## src/rtl/fcore_run_scheduler.sv

```systemverilog
`default_nettype none
// ============================================================================
//  Module   : fcore_run_scheduler
//  Purpose  : Issues single-cycle run pulses to the fCore. The trigger is an
//             internal period timer or a rising edge on an external trigger.
//             The block tracks completion through core_done and measures the
//             run length in cycles. A trigger that arrives while a run is in
//             progress is dropped and counted as an overrun. A run that
//             reaches the timeout latches a fault.
//  Options  : FCORE_SCHED_MAX_TIME_EN adds the max_exec_time output, which
//             holds the largest exec_time seen since reset or the last
//             fault clear.
//  Revision : 1.0 - initial release
// ============================================================================
module fcore_run_scheduler #(
  parameter int COUNTER_WIDTH = 32,
  parameter int OVERRUN_WIDTH = 16
) (
  input  logic                     clock,
  input  logic                     reset,
  input  logic                     enable,
  input  logic                     trigger_mode,
  input  logic [COUNTER_WIDTH-1:0] period,
  input  logic [COUNTER_WIDTH-1:0] timeout,
  input  logic                     ext_trigger,
  input  logic                     core_done,
  input  logic                     fault_clear,
  output logic                     run,
  output logic                     busy,
  output logic                     fault,
  output logic [COUNTER_WIDTH-1:0] exec_time,
  output logic [OVERRUN_WIDTH-1:0] overrun_count,
`ifdef FCORE_SCHED_MAX_TIME_EN
  output logic [COUNTER_WIDTH-1:0] max_exec_time,
`endif
  output logic [31:0]              run_count
);

  typedef enum logic [1:0] {
    ST_IDLE    = 2'd0,
    ST_ARMED   = 2'd1,
    ST_RUNNING = 2'd2,
    ST_FAULT   = 2'd3
  } state_t;

  localparam logic [COUNTER_WIDTH-1:0] CNT_MAX = '1;
  localparam logic [OVERRUN_WIDTH-1:0] OVR_MAX = '1;

  state_t                   state_q, state_d;
  logic [COUNTER_WIDTH-1:0] timer_q, timer_d;
  logic [COUNTER_WIDTH-1:0] exec_q, exec_d;
  logic                     ext_trigger_q, ext_trigger_d;
  logic                     run_q, run_d;
  logic [COUNTER_WIDTH-1:0] exec_time_q, exec_time_d;
  logic [OVERRUN_WIDTH-1:0] overrun_q, overrun_d;
  logic [31:0]              run_count_q, run_count_d;
`ifdef FCORE_SCHED_MAX_TIME_EN
  logic [COUNTER_WIDTH-1:0] max_time_q, max_time_d;
`endif

  logic [COUNTER_WIDTH-1:0] period_last;
  logic                     timer_live;
  logic                     tick;
  logic                     ext_rise;
  logic                     trigger;
  logic [COUNTER_WIDTH-1:0] exec_inc;
  logic [OVERRUN_WIDTH-1:0] overrun_inc;
  logic                     timeout_hit;

  // Trigger sources and the saturating increments shared by the FSM.
  always_comb begin
    // The effective period is never shorter than 2 cycles.
    period_last = (period < COUNTER_WIDTH'(2)) ? COUNTER_WIDTH'(1)
                                               : period - COUNTER_WIDTH'(1);
    timer_live  = (state_q == ST_ARMED) || (state_q == ST_RUNNING);
    // The >= makes a period that shrinks mid-run wrap at once instead of
    // running through the whole counter range.
    tick        = timer_live && (timer_q >= period_last);
    ext_rise    = ext_trigger & ~ext_trigger_q;
    trigger     = trigger_mode ? ext_rise : tick;
    exec_inc    = (exec_q == CNT_MAX) ? exec_q : exec_q + COUNTER_WIDTH'(1);
    overrun_inc = (overrun_q == OVR_MAX) ? overrun_q
                                         : overrun_q + OVERRUN_WIDTH'(1);
    // exec_inc is the run length including the current cycle.
    timeout_hit = (timeout != '0) && (exec_inc == timeout);
  end

  // Next-state and register-update logic for the scheduler FSM.
  always_comb begin
    state_d       = state_q;
    timer_d       = timer_q;
    exec_d        = exec_q;
    ext_trigger_d = ext_trigger;
    run_d         = 1'b0;
    exec_time_d   = exec_time_q;
    overrun_d     = overrun_q;
    run_count_d   = run_count_q;
`ifdef FCORE_SCHED_MAX_TIME_EN
    max_time_d    = max_time_q;
`endif

    if (timer_live) begin
      timer_d = tick ? '0 : timer_q + COUNTER_WIDTH'(1);
    end

    case (state_q)
      ST_IDLE: begin
        // Holding the timer at zero makes every arming start a full period.
        timer_d = '0;
        if (enable) begin
          state_d = ST_ARMED;
        end
      end

      ST_ARMED: begin
        if (!enable) begin
          state_d = ST_IDLE;
        end else if (trigger) begin
          state_d     = ST_RUNNING;
          run_d       = 1'b1;
          run_count_d = run_count_q + 32'd1;
          exec_d      = '0;
        end
      end

      ST_RUNNING: begin
        exec_d = exec_inc;
        if (core_done) begin
          // Completion beats both the timeout and an overrun in this cycle.
          exec_time_d = exec_inc;
`ifdef FCORE_SCHED_MAX_TIME_EN
          if (exec_inc > max_time_q) begin
            max_time_d = exec_inc;
          end
`endif
          if (!enable) begin
            // The scheduler is shutting down, so a coincident trigger
            // does not start a new run.
            state_d = ST_IDLE;
          end else if (trigger) begin
            // Back-to-back run: the state stays RUNNING with a fresh count.
            run_d       = 1'b1;
            run_count_d = run_count_q + 32'd1;
            exec_d      = '0;
          end else begin
            state_d = ST_ARMED;
          end
        end else begin
          if (trigger) begin
            overrun_d = overrun_inc;
          end
          if (timeout_hit) begin
            state_d = ST_FAULT;
          end
        end
      end

      ST_FAULT: begin
        // Triggers, done strobes and enable are all ignored until cleared.
        if (fault_clear) begin
          state_d = ST_IDLE;
`ifdef FCORE_SCHED_MAX_TIME_EN
          max_time_d = '0;
`endif
        end
      end

      default: begin
        state_d = ST_IDLE;
      end
    endcase
  end

  // State and counter registers with asynchronous reset.
  always_ff @(posedge clock or posedge reset) begin
    if (reset) begin
      state_q       <= ST_IDLE;
      timer_q       <= '0;
      exec_q        <= '0;
      ext_trigger_q <= 1'b0;
      run_q         <= 1'b0;
      exec_time_q   <= '0;
      overrun_q     <= '0;
      run_count_q   <= '0;
`ifdef FCORE_SCHED_MAX_TIME_EN
      max_time_q    <= '0;
`endif
    end else begin
      state_q       <= state_d;
      timer_q       <= timer_d;
      exec_q        <= exec_d;
      ext_trigger_q <= ext_trigger_d;
      run_q         <= run_d;
      exec_time_q   <= exec_time_d;
      overrun_q     <= overrun_d;
      run_count_q   <= run_count_d;
`ifdef FCORE_SCHED_MAX_TIME_EN
      max_time_q    <= max_time_d;
`endif
    end
  end

  // Output drive. busy and fault decode the registered state directly.
  always_comb begin
    run           = run_q;
    busy          = (state_q == ST_RUNNING);
    fault         = (state_q == ST_FAULT);
    exec_time     = exec_time_q;
    overrun_count = overrun_q;
    run_count     = run_count_q;
`ifdef FCORE_SCHED_MAX_TIME_EN
    max_exec_time = max_time_q;
`endif
  end

endmodule
`default_nettype wire

```

## config.mk

```make
export PLATFORM = asap7
export DESIGN_NAME = fcore_run_scheduler
export DESIGN_NICKNAME = d
export VERILOG_FILES = /design/src/rtl/fcore_run_scheduler.sv
export SDC_FILE = /design/constraint.sdc
export NUM_CORES = 1
export LEC_CHECK = 0
export BUFFER_PORTS_ARGS = -buffer_cell BUFx2_ASAP7_75t_R
export CORE_MARGIN = 1
export CORE_UTILIZATION = 23
export CORNER = WC
export DETAILED_ROUTE_END_ITERATION = 12
export GPL_ROUTABILITY_DRIVEN = 0
export PLACE_DENSITY = 0.38
export SYNTH_ARGS = -nofsm -noshare
export SYNTH_HDL_FRONTEND = slang
export SYNTH_SLANG_ARGS = --single-unit
```

## constraint.sdc

```tcl
# times in ps, capacitances in fF
create_clock -name clock -period 1700 [get_ports clock]
set_input_delay 255 -clock clock [delete_from_list [all_inputs] [get_ports clock]]
set_output_delay 255 -clock clock [all_outputs]
set_load 0.5 [all_outputs]
```

# [Yosys cells after proc, flatten, opt, wreduce, memory -nomap -nowiden]
# Cells that the tools add are included.
[totals] ff_bits=148 in_bits=71 word_cells=74
[classes] n_lt_le_gt_ge=2 mux=29 n_addsub=5 bitwise=4 eq_ne=14 n_reduce_logical=12
[op_table] operator="2-to-1 mux 32 bit" n=13
[op_table] operator="case mux 32 bit (2 select lines)" n=2
[op_table] operator="adder 32 x 1 -> 32 bit, second input constant" n=3
[op_table] operator="== test 32 bit" n=1
[op_table] operator="== test 32 bit, second input constant" n=1
[op_table] operator=">= comparator 32 bit" n=1
[op_table] operator="< comparator 32 x 2 -> 1 bit, second input constant" n=1
[op_table] operator="nonzero test 32 bit" n=1
[op_table] operator="subtractor 32 x 1 -> 32 bit, second input constant" n=1
[op_table] operator="adder 16 x 1 -> 16 bit, second input constant" n=1
[op_table] operator="== test 16 bit, second input constant" n=1
[op_table] operator="2-to-1 mux 2 bit" n=8
[op_table] operator="inequality test 2 bit, second input constant" n=5
[op_table] operator="case mux 2 bit (4 select lines)" n=1
[op_table] operator="AND reduction 5 bit" n=1
[op_table] operator="== test 2 bit, second input constant" n=2
[op_table] operator="2-to-1 mux 1 bit" n=4
[op_table] operator="inequality test 4 bit, second input constant" n=1
[op_table] operator="AND reduction 2 bit" n=2
[op_table] operator="AND reduction 4 bit" n=1
[op_table] operator="nonzero test 2 bit" n=2
[op_table] operator="inequality test 3 x 2 -> 1 bit, second input constant" n=1
[op_table] operator="inequality test 3 bit, second input constant" n=1
[op_table] operator="NOT 1 bit" n=3
[op_table] operator="7 further kinds" n=8

# [Longest topological paths before layout]
# Gate-level depths: netlist of run 1.
[logic_depth] ltp_word=9 mapped_depth=18 ltp_nobuf=12

# [Worst setup path after synthesis of run 1]
# No wires, ideal clock.
[synth_path] path_type="in2reg" start="in period[8]" end="reg run_count_q[27], in the netlist run_count[27]" n_path_buf=5 arrival_time_ps=1047.2 setup_time_ps=37.4 slack_ps=615.4 path_stages=17 t_required_ps=1662.6 path_cell_list="BUFx3 -> OR4x1 -> OR4x1 -> BUFx6f -> OR3x1 -> BUFx6f -> OR4x1 -> OA211x2 -> AO221x1 -> OR5x1 -> AO21x1 -> AO31x2 -> OA21x2 -> BUFx6f -> BUFx12f -> OR5x1 -> AOI21x1"
[synth_via] elab_chain_len=9
[synth_lines] element="from (decl)" line_no="23" source="input logic [COUNTER_WIDTH-1:0] period,"
[synth_lines] element="subtractor 32 x 1 -> 32 bit or < comparator 32 x 2 -> 1 bit (tied branches)" line_no="74, 73"
[synth_lines] element="2-to-1 mux 32 bit *" line_no="73" source="period_last = (period < COUNTER_WIDTH'(2)) ? COUNTER_WIDTH'(1)"
[synth_lines] element=">= comparator 32 bit *" line_no="78" source="tick = timer_live && (timer_q >= period_last);"
[synth_lines] element="logical AND 1 bit *" line_no="78"
[synth_lines] element="2-to-1 mux 1 bit *" line_no="80" source="trigger = trigger_mode ? ext_rise : tick;"
[synth_lines] element="2-to-1 mux 32 bit * (2 in a row)"
[synth_lines] element="2-to-1 mux 32 bit"
[synth_lines] element="case mux 32 bit (2 select lines) *"
[synth_lines] element="to (signal assigned)" line_no="196" source="run_count_q <= run_count_d;"
[synth_lines] element="to (decl)" line_no="56" source="logic [31:0] run_count_q, run_count_d;"
# Mark *: on every way between the ends. The rest lies on a longest branch, timed or not. The select of a mux whose other input is x is not followed.
# A chain may end at the register's enable or synchronous reset.

# [Worst setup path after layout of run 1]
[layout_path] start="in period[14]" end="reg exec_q[11]"
[layout_via] elab_chain_len=9
[layout_lines] element="subtractor 32 x 1 -> 32 bit or < comparator 32 x 2 -> 1 bit (tied branches)" line_no="74, 73"
[layout_lines] element="2-to-1 mux 32 bit *" line_no="73"
[layout_lines] element=">= comparator 32 bit *" line_no="78"
[layout_lines] element="logical AND 1 bit *" line_no="78"
[layout_lines] element="2-to-1 mux 1 bit *" line_no="80"
[layout_lines] element="2-to-1 mux 32 bit" line_no="140" source="end else if (trigger) begin"
[layout_lines] element="2-to-1 mux 32 bit" line_no="136" source="if (!enable) begin"
[layout_lines] element="2-to-1 mux 32 bit" line_no="128" source="if (core_done) begin"
[layout_lines] element="case mux 32 bit (2 select lines)" line_no="106" source="case (state_q)"
[layout_lines] element="to (signal assigned)" line_no="179" source="exec_q <= '0;"
[layout_lines] element="to (signal assigned)" line_no="191" source="exec_q <= exec_d;"
[layout_lines] element="to (decl)" line_no="51" source="logic [COUNTER_WIDTH-1:0] exec_q, exec_d;"
# Mark *: on every way between the ends. The rest lies on a longest branch, timed or not.

==> results of run 1 <==
-- area by class of cell --
class / instances / share of cell area (%)
Clock buffer: 24 / 3.455
Clock inverter: 6 / 0.2780
Inverter: 163 / 3.908
Multi-Input combinational cell: 791 / 48.10
Sequential cell: 148 / 30.57
Tap cell: 241 / 3.829
Tie cell: 148 / 3.527
Timing Repair Buffer: 159 / 6.339
-- flip-flops by register name, summed over array words and instances (netlist names) --
register	cells
exec_q	32
exec_time	32
run_count	32
timer_q	32
overrun_count	16
state_q	2
ext_trigger_q	1
run	1
-- power breakdown --
group | switching (mW) | internal [mW] | total [mW]
Sequential | 0.00923 | 0.0667 | 0.0762
Clock | 0.0370 | 0.0632 | 0.100
Combinational | 0.0472 | 0.0367 | 0.0854
Total | 0.0935 | 0.167 | 0.262
-- logic make-up (layout without fill, tap and decap cells) --
kind of cell               after synthesis  in the layout
adders and majority gates                5              5
DFF                                    148            148
other                                    1            148
and+or+nand+nor                        429            429
AOI/OAI and AO/OA                      232            232
buffers and inverters                  228            352
xor gates and xnor gates               125            125
-- final timing paths --
| path | endpoint | slack [ps] |
|---|---|---|
| max in group asynchronous | run_count[16] | 1149 |
| min | overrun_count[15] | 90 |
| min in group asynchronous | overrun_count[2] | 188 |
| max reg2reg | timer_q[31] | 736 |
| min reg2reg | overrun_count[15] | 90 |
| max | exec_q[11] | 494 |
-- cell usage in the layout, fill, tap and decap left out, types with 35 or more instances in the layout --
cell type | synthesis | routed
AND2x2_ASAP7_75t_R | 52 | 52
OR4x1_ASAP7_75t_R | 60 | 60
OA21x2_ASAP7_75t_R | 37 | 37
INVx1_ASAP7_75t_R | 163 | 162
TIEHIx1_ASAP7_75t_R | 1 | 148
NAND2x1_ASAP7_75t_R | 50 | 50
AO21x1_ASAP7_75t_R | 82 | 81
BUFx2_ASAP7_75t_R | 56 | 161
XNOR2x2_ASAP7_75t_R | 89 | 89
OR2x2_ASAP7_75t_R | 35 | 35
OR3x1_ASAP7_75t_R | 98 | 98
DFFASRHQNx1_ASAP7_75t_R | 148 | 148
NOR2x1_ASAP7_75t_R | 37 | 37
AND3x1_ASAP7_75t_R | 39 | 39
OR5x1_ASAP7_75t_R | 35 | 35
-- per-layer routing --
| metal | track usage, % | part of all wire [%] | up-vias |
|---|---|---|---|
| M1 | - | - | 4388 |
| M2 | 14.91 | 44 | 6670 |
| M3 | 11.77 | 47 | 455 |
| M4 | 2.072 | 6.0 | 106 |
| M5 | 1.682 | 2.9 | 0 |
| M6 | 0 | 0 | 0 |
| M7 | 0 | 0 | - |
-- metrics by stage --
step	util (%)	cell area (µm²)	setup slack (ps)	instances	hold slack (ps)
floorplan	-	163.3	615.4	1315	86.12
global placement	26.14	176.7	385.2	1650	90.46
detailed placement	26.14	176.7	377.4	1650	90.51
CTS	27.15	183.5	493.2	1680	90.54
global route	27.15	183.5	454.9	1680	93.99
finish	27.15	183.5	493.9	1680	89.56
==> results.toml, run 1 <==
[synthesis]
synthesis.yosys.warnings = 1
synth_area_leaders = "DFFASRHQNx1_ASAP7_75t_R, XNOR2x2_ASAP7_75t_R, OR3x1_ASAP7_75t_R"
synth_compound_area_share_pct = 17.07
summed_instance_area_of_the_synthesized_netlist_um2 = 156.9
share_of_the_synthesized_area_in_the_top_cell_type_pct = 35.77
synth_ff_type = "DFFASRHQNx1_ASAP7_75t_R"
post-synth-top-count-cell = "INVx1_ASAP7_75t_R"
yosysSeqAreaShare_pct = 35.77
synthSimpleGateAreaFrac_pct = 25.90
async_reset_ff_share_pct = 100.0
synth_top_cell_by_area = "DFFASRHQNx1_ASAP7_75t_R"
synth_commonest_cells = "INVx1_ASAP7_75t_R, DFFASRHQNx1_ASAP7_75t_R, OR3x1_ASAP7_75t_R"
syn-instance-count = 1168
post_synth_xor_area_fraction_pct = 12.89
dominant_combinational_cell_family_by_area_after_synthesis = "simple AND/OR/NAND/NOR gates"
syn-mean-instance-area_um2 = 0.1343
adder_and_majority_cell_fraction_of_the_synthesized_area_pct = 0.4183
synth_seq_cells = 148
number_of_distinct_library_cells_after_synthesis = 40

[floorplan]
initial_utilization_pct = 23.20
design.portCount = 154
core-area_um2 = 676.0
dieArea_um2 = 790.4
die_w_um = 28.11
std_cell_rows = 96
die_height_um = 28.11

[cts]
ctsHoldBuffers = 0
clock_pin_slew_reported_for_the_worst_setup_and_hold_paths_after_clock_tree_synthesis_ps = 18
cts_tree = "done"
cts.repair.resized = 0
clock_tree.root_cell = "BUFx8_ASAP7_75t_R"
cts_made_buffers = 17
clk-insertion-delay-late_ps = 123
cts_sinks = 148
post-cts-setup-buffer-count = 0
cts_max_path_buffers = 2
cts.htree.levels = 4

[finish]
finish.net_count = 1499
seqCellArea_um2 = 56.10
n_antenna_cell = 0
number_of_fill_cells = 3186
footprint_of_the_multi_input_gates_um2 = 88.28
area_growth_syn_to_layout_pct = 17.02
post_route_cells_drive_above_1_share_pct = 32.94

[sta]
finalSetupViolCount = 0
slew-limit-headroom_pct = 19.67
timing.fmax_mhz = 829.1
worst_slew_pin_slew_ps = 257.1
period_minus_slack_ps = 1206
setup_repair_after_global_routing_missed_its_margin = "false"
tns_ps = 0
timing_hold_violations_final = 0
pins_over_slew_limit = 0
skew_ps = 14.46
final_min_period_over_clock_period_pct = 70.95

[drt]
drt_pre_antenna_iters = 4
routed_wire_length_per_instance_um = 2.420
final_antenna_net_count = 0
wl_m2_mm = 1.803
via_count = 11620
route.detailed.drc = 0
routed_wirelength_mm = 4.066
routed-wl-m3_mm = 1.903
viasPerCell = 6.916
drt-initial-drc-count = 282
m4WireLength_um = 242

[worst_setup_path]
setup.worst_path.end_class = "register"
slowest_delay_ps = 144
depth_of_the_critical_timing_path_with_buffers_and_inverters_included = 14
critPathLaunchType = "input pin"
arrival_ps = 1282
criticalPathCategory = "input pin to register"
timing.critical_path.cells = "BUFx2 -> OR4x1 -> OR5x1 -> OR2x2 -> OA211x2 -> OAI22x1 -> OR3x1 -> OR5x1 -> AO211x2 -> AO31x2 -> AO21x2 -> BUFx2 -> AND5x1 -> AO21x1"
timing.critical_path.buf_inv = 2
timing.critical_path.fanout_max = 41
rr_worst_depth = 12
cp_slowest_cell = "OR5x1_ASAP7_75t_R"
worst-endpoint-required_ps = 1776
cp-startpoint = "period[14]"
critPathTopFamily = "simple AND/OR/NAND/NOR gates"
reg2reg_from = "timer_q[3]"

[status]
outcome = "finished, final reports clean"

[place]
hpwl_mm = 3.066
port_buffers = 153

[grt]
grt_pass1_wl_mm = 6.089
grt_max_degree = 63
grt_overflow_total = 0
grt_pass1_vias = 10480
gr-usage-all-layers_pct = 6.201

[min_path]
hp-class = "register to register"
source_of_the_worst_hold_timing_path = "overrun_count[15]"
hold-path-cell-count = 1

[power]
totalPowerFinal_mw = 0.2619
p_per_area_nw_per_um2 = 1427
power.ir.vdd_worst_mv = 0.8715
p_leak_nw = 1913

[job]
maxCapViolCount = 0
(Power assumes the default switching activity.)
==> run 2, diff against run 1 <==
==> constraint.sdc (replaced) <==
# times in ps, capacitances in fF
create_clock -name clock -period 1112 [get_ports clock]
set_input_delay 166.8 -clock clock [delete_from_list [all_inputs] [get_ports clock]]
set_output_delay 166.8 -clock clock [all_outputs]
set_load 0.5 [all_outputs]
==> run 2 against run 1 <==
Against the previous run:
- non-clock buffer count up 14
- final cell count up 0.95%
- register-to-register slack worse by 600 ps
- die area unchanged
- largest cell class unchanged
- clock-buffer cell count down 2
==> results.toml, run 2 (synthesis gave the netlist of run 1 again) <==
[place]
hpwl_mm = 3.115
placed_area_um2 = 177.9
dp.cells = 1664
place_worst_setup_slack_ps = 7.197
port_buffers = 153

[cts]
cts.htree.levels = 4
clock_tree.root_cell = "BUFx8_ASAP7_75t_R"
cts_sinks = 148
cts_max_path_buffers = 2
cts.repair.resized = 0
cts_made_buffers = 17
ctsHoldBuffers = 0
cts_tree = "done"
clock_pin_slew_reported_for_the_worst_setup_and_hold_paths_after_clock_tree_synthesis_ps = 19
post-cts-setup-buffer-count = 0
clk-insertion-delay-late_ps = 119

[sta]
setup_repair_after_global_routing_missed_its_margin = "false"
tns_ps = 0
setup_slack_ps = 124.5
skew_ps = 9.924
worst_slew_pin_slew_ps = 236.0
final_min_period_over_clock_period_pct = 88.81
whs_ps = 54.33
pins_over_slew_limit = 0
finalSetupViolCount = 0
slew-limit-headroom_pct = 26.26
timing_hold_violations_final = 0
timing.fmax_mhz = 1013
period_minus_slack_ps = 987.5

[drt]
routed_wirelength_mm = 4.076
final_antenna_net_count = 0
drt_pre_antenna_iters = 4
route.detailed.drc = 0
via_count = 11500
drt-initial-drc-count = 290
viasPerCell = 6.781
routed_wire_length_per_instance_um = 2.403

[job]
maxCapViolCount = 0

[worst_setup_path]
slowest_delay_ps = 94
criticalPathCategory = "input pin to register"
cp_slowest_cell = "AO21x1_ASAP7_75t_R"
timing.critical_path.mode_cell = "OR5x1_ASAP7_75t_R"
rr_worst_depth = 12
worst-endpoint-required_ps = 1187
setup.worst_path.end_class = "register"
timing.critical_path.cells = "BUFx2 -> OR4x1 -> OR5x1 -> BUFx2 -> NOR3x1 -> XNOR2x2 -> AO221x1 -> OR3x1 -> OR5x1 -> AO21x1 -> AO31x2 -> AO21x1 -> OR5x1 -> XNOR2x2"
arrival_ps = 1063
timing.critical_path.fanout_max = 16
critPathLaunchType = "input pin"

[finish]
fin_cells = 1696
n_antenna_cell = 0
fraction_of_the_core_area_covered_by_cells_at_the_end_of_the_flow_pct = 27.34
finished_layout_cell_area_um2 = 184.8
area_growth_syn_to_layout_pct = 17.82
number_of_fill_cells = 3228
post_route_cells_drive_above_1_share_pct = 33.68
commonest_non_fill_non_tap_cell_in_the_layout = "BUFx2_ASAP7_75t_R"
finish.net_count = 1513
mostFrequentLayoutCells = "BUFx2_ASAP7_75t_R, INVx1_ASAP7_75t_R, DFFASRHQNx1_ASAP7_75t_R, TIEHIx1_ASAP7_75t_R, OR3x1_ASAP7_75t_R"

[floorplan]
design.portCount = 154
std_cell_rows = 96
initial_utilization_pct = 23.20
dieArea_um2 = 790.4
die_w_um = 28.11
die_height_um = 28.11
core-area_um2 = 676.0

[grt]
grt_pass1_vias = 10530
gr-usage-all-layers_pct = 6.259
grt_max_degree = 58
grt_overflow_total = 0
grt_pass1_wl_mm = 6.158

[power]
totalPowerFinal_mw = 0.4004
p_per_area_nw_per_um2 = 2166
power.ir.vdd_worst_mv = 1.227
p_leak_nw = 1939

[status]
outcome = "finished, final reports clean"

[min_path]
hp-class = "input pin to register"
hold-path-cell-count = 1
==> run 2: cell types whose count changed in the layout (fill, tap and decap cells not counted), moves of 2 or more <==
cell,change
BUFx10_ASAP7_75t_R,-2
BUFx2_ASAP7_75t_R,+9
BUFx3_ASAP7_75t_R,+2
BUFx6f_ASAP7_75t_R,+2
INVx4_ASAP7_75t_R,+2
==> run 2: worst max-delay path, delay by kind of cell <==
kind            cells  cell delay, ps
compound gates      4             237
buf+inv             2             102
simple gates        6             432
xor+xnor            2             112
==> run 2: layer usage <==
metal  track usage [%]  wire length, µm  vias up  part of all wire, %
M2               14.73             1793     6595                   44
M7                   0                0        -                    0
M3               11.91             1915      390                   47
M1                   -                -     4418                    -
M6                   0                0        0                    0
M4               2.265              237       97                  5.8
M5               1.818              130        0                  3.2
==> run 2: path summary, 6_finish.rpt <==
check                                   from  slack [ps]                end
max                               period[11]         124   overrun_count[3]
min                              ext_trigger          54      ext_trigger_q
max reg2reg                        exec_q[0]         137         state_q[0]
min reg2reg                overrun_count[15]          90  overrun_count[15]
max in group asynchronous              reset         797      run_count[16]
min in group asynchronous              reset          98  overrun_count[10]
==> run 2: cell type report <==
cell class | count | area, µm² | area share, %
tap | 241 | 7.028 | 3.803
inverter | 163 | 7.173 | 3.882
timing repair buffer | 173 | 12.83 | 6.943
clock buffer | 22 | 6.036 | 3.266
multi-input combinational | 791 | 88.28 | 47.77
tie | 148 | 6.474 | 3.503
clock inverter | 10 | 0.8748 | 0.4734
sequential | 148 | 56.10 | 30.36
==> run 2: power by group <==
| group | internal, mW | total (mW) | switching, mW |
|---|---|---|---|
| Sequential | 0.102 | 0.116 | 0.0134 |
| Clock | 0.0938 | 0.153 | 0.0589 |
| Combinational | 0.0576 | 0.132 | 0.0729 |
==> run 3, diff against run 2 <==
--- a/config.mk
+++ b/config.mk
@@ -12,6 +12,7 @@
 export DETAILED_ROUTE_END_ITERATION = 12
 export GPL_ROUTABILITY_DRIVEN = 0
 export PLACE_DENSITY = 0.38
+export RECOVER_POWER = 50
 export SYNTH_ARGS = -nofsm -noshare
 export SYNTH_HDL_FRONTEND = slang
 export SYNTH_SLANG_ARGS = --single-unit
==> run 3 against run 2 <==
Against the previous run:
- the run now ends with max-capacitance violations, max-slew violations unresolved
- die area did not move
- clock-buffer cell count did not move
- global-route usage did not move
- sequential power barely moved
- cell area barely moved
- routed wire length rose by 0.15%
- combinational power barely moved
- largest power group unchanged
==> results.toml, run 3 (synthesis gave the netlist of run 1 again) <==
[status]
outcome = "finished with violations"
violations_in_the_final_reports = "max-capacitance violations, max-slew violations"

[min_path]
hp-class = "input pin to register"
source_of_the_worst_hold_timing_path = "ext_trigger"

[worst_setup_path]
cp_slowest_cell = "AO21x1_ASAP7_75t_R"
cp-startpoint = "period[11]"
timing.critical_path.fanout_max = 16
slowest_delay_ps = 94
setup.worst_path.end_class = "register"
timing.critical_path.mode_cell = "OR5x1_ASAP7_75t_R"
arrival_ps = 1063
timing.critical_path.cells = "BUFx2 -> OR4x1 -> OR5x1 -> BUFx2 -> NOR3x1 -> XNOR2x2 -> AO221x1 -> OR3x1 -> OR5x1 -> AO21x1 -> AO31x2 -> AO21x1 -> OR5x1 -> XNOR2x2"
critPathLaunchType = "input pin"
timing.critical_path.buf_inv = 2
worst-endpoint-required_ps = 1187
criticalPathCategory = "input pin to register"
critPathTopFamily = "simple AND/OR/NAND/NOR gates"
reg2reg_from = "exec_q[0]"

[cts]
cts_made_buffers = 17
cts.htree.levels = 4
cts.repair.resized = 0
ctsHoldBuffers = 0
cts_max_path_buffers = 2
clock_pin_slew_reported_for_the_worst_setup_and_hold_paths_after_clock_tree_synthesis_ps = 19
cts_sinks = 148
clk-insertion-delay-late_ps = 119
post-cts-setup-buffer-count = 0
cts_tree = "done"
clock_tree.root_cell = "BUFx8_ASAP7_75t_R"

[power]
p_int_mw = 0.2533
swShare_pct = 36.26
power.net_switching_mw = 0.1452
p_leak_nw = 1937
power.share.combinational_pct = 33.0
p_per_area_nw_per_um2 = 2168
sequentialPowerShare_pct = 28.9
p_clk_share_pct = 38.2
totalPowerFinal_mw = 0.4004
power.ir.vdd_worst_mv = 1.227

[drt]
drt-initial-drc-count = 284
drt_pre_antenna_iters = 4
routed_wirelength_mm = 4.082
final_antenna_net_count = 0
via_count = 11560
routed_wire_length_per_instance_um = 2.407
viasPerCell = 6.813
route.detailed.drc = 0

[finish]
post_route_cells_drive_above_1_share_pct = 33.61
n_antenna_cell = 0
fin_cells = 1696
area_growth_syn_to_layout_pct = 17.75
commonest_non_fill_non_tap_cell_in_the_layout = "BUFx2_ASAP7_75t_R"
fraction_of_the_core_area_covered_by_cells_at_the_end_of_the_flow_pct = 27.32
mostFrequentLayoutCells = "BUFx2_ASAP7_75t_R, INVx1_ASAP7_75t_R, DFFASRHQNx1_ASAP7_75t_R, TIEHIx1_ASAP7_75t_R, OR3x1_ASAP7_75t_R"
finish.net_count = 1513

[job]
maxCapViolCount = 1

[sta]
pins_over_slew_limit = 111
timing_hold_violations_final = 0
whs_ps = 54.32
period_minus_slack_ps = 987.5
finalSetupViolCount = 0
timing.fmax_mhz = 1013
slew-limit-headroom_pct = -131.2
final_min_period_over_clock_period_pct = 88.80
tns_ps = 0
setup_repair_after_global_routing_missed_its_margin = "false"
worst_slew_pin_slew_ps = 739.9
skew_ps = 9.887

[floorplan]
die_w_um = 28.11
initial_utilization_pct = 23.20
design.portCount = 154
dieArea_um2 = 790.4
std_cell_rows = 96
core-area_um2 = 676.0
die_height_um = 28.11

[place]
port_buffers = 153
hpwl_mm = 3.115
dp.cells = 1664

[grt]
grt_max_degree = 58
gr-usage-all-layers_pct = 6.259
grt_overflow_total = 0
grt_pass1_wl_mm = 6.158
grt_pass1_vias = 10530
## run 3: layout make-up
class	instances	area, µm²
tap	241	7.028
fill	3227	491.3
multi-input combinational	791	88.28
tie	148	6.474
sequential	148	56.10
timing repair buffer	173	12.77
clock inverter	10	0.8748
inverter	163	7.130
clock buffer	22	6.036
## run 3: per-layer routing
metal  up-vias  GRT usage [%]  routed length (µm)
M2        6654          14.73                1793
M5           0          1.818                 131
M4          97          2.265                 232
M6           0              0                   0
M7           -              0                   0
M1        4418              -                   -
M3         386          11.91                1925
## run 3: worst paths after layout
kind	to	slack [ps]	cells past startpoint
worst min-delay path	ext_trigger_q	54	1
worst max register to register	state_q[0]	138	12
max in group asynchronous	run_count[16]	420	3
worst min register to register	overrun_count[15]	90	1
worst max-delay path	overrun_count[3]	125	14
min in group asynchronous	overrun_count[10]	254	2
## run 3: stage by stage
stage | area, µm² | worst slack, ps
2_1_floorplan | 163.3 | 115.6
3_3_place_gp | 177.9 | 12.08
3_5_place_dp | 177.9 | 7.197
4_1_cts | 184.8 | 120.6
5_1_grt | 184.7 | 94.94
6_report | 184.7 | 124.5
## run 3: power by group through the flow
stage	registers (mW)	clock network, mW	logic, mW
floorplan	0.113	0	0.111
global placement	0.118	0	0.135
detailed placement	0.118	0	0.135
CTS	0.116	0.157	0.135
global route	0.117	0.162	0.142
finish	0.116	0.153	0.132
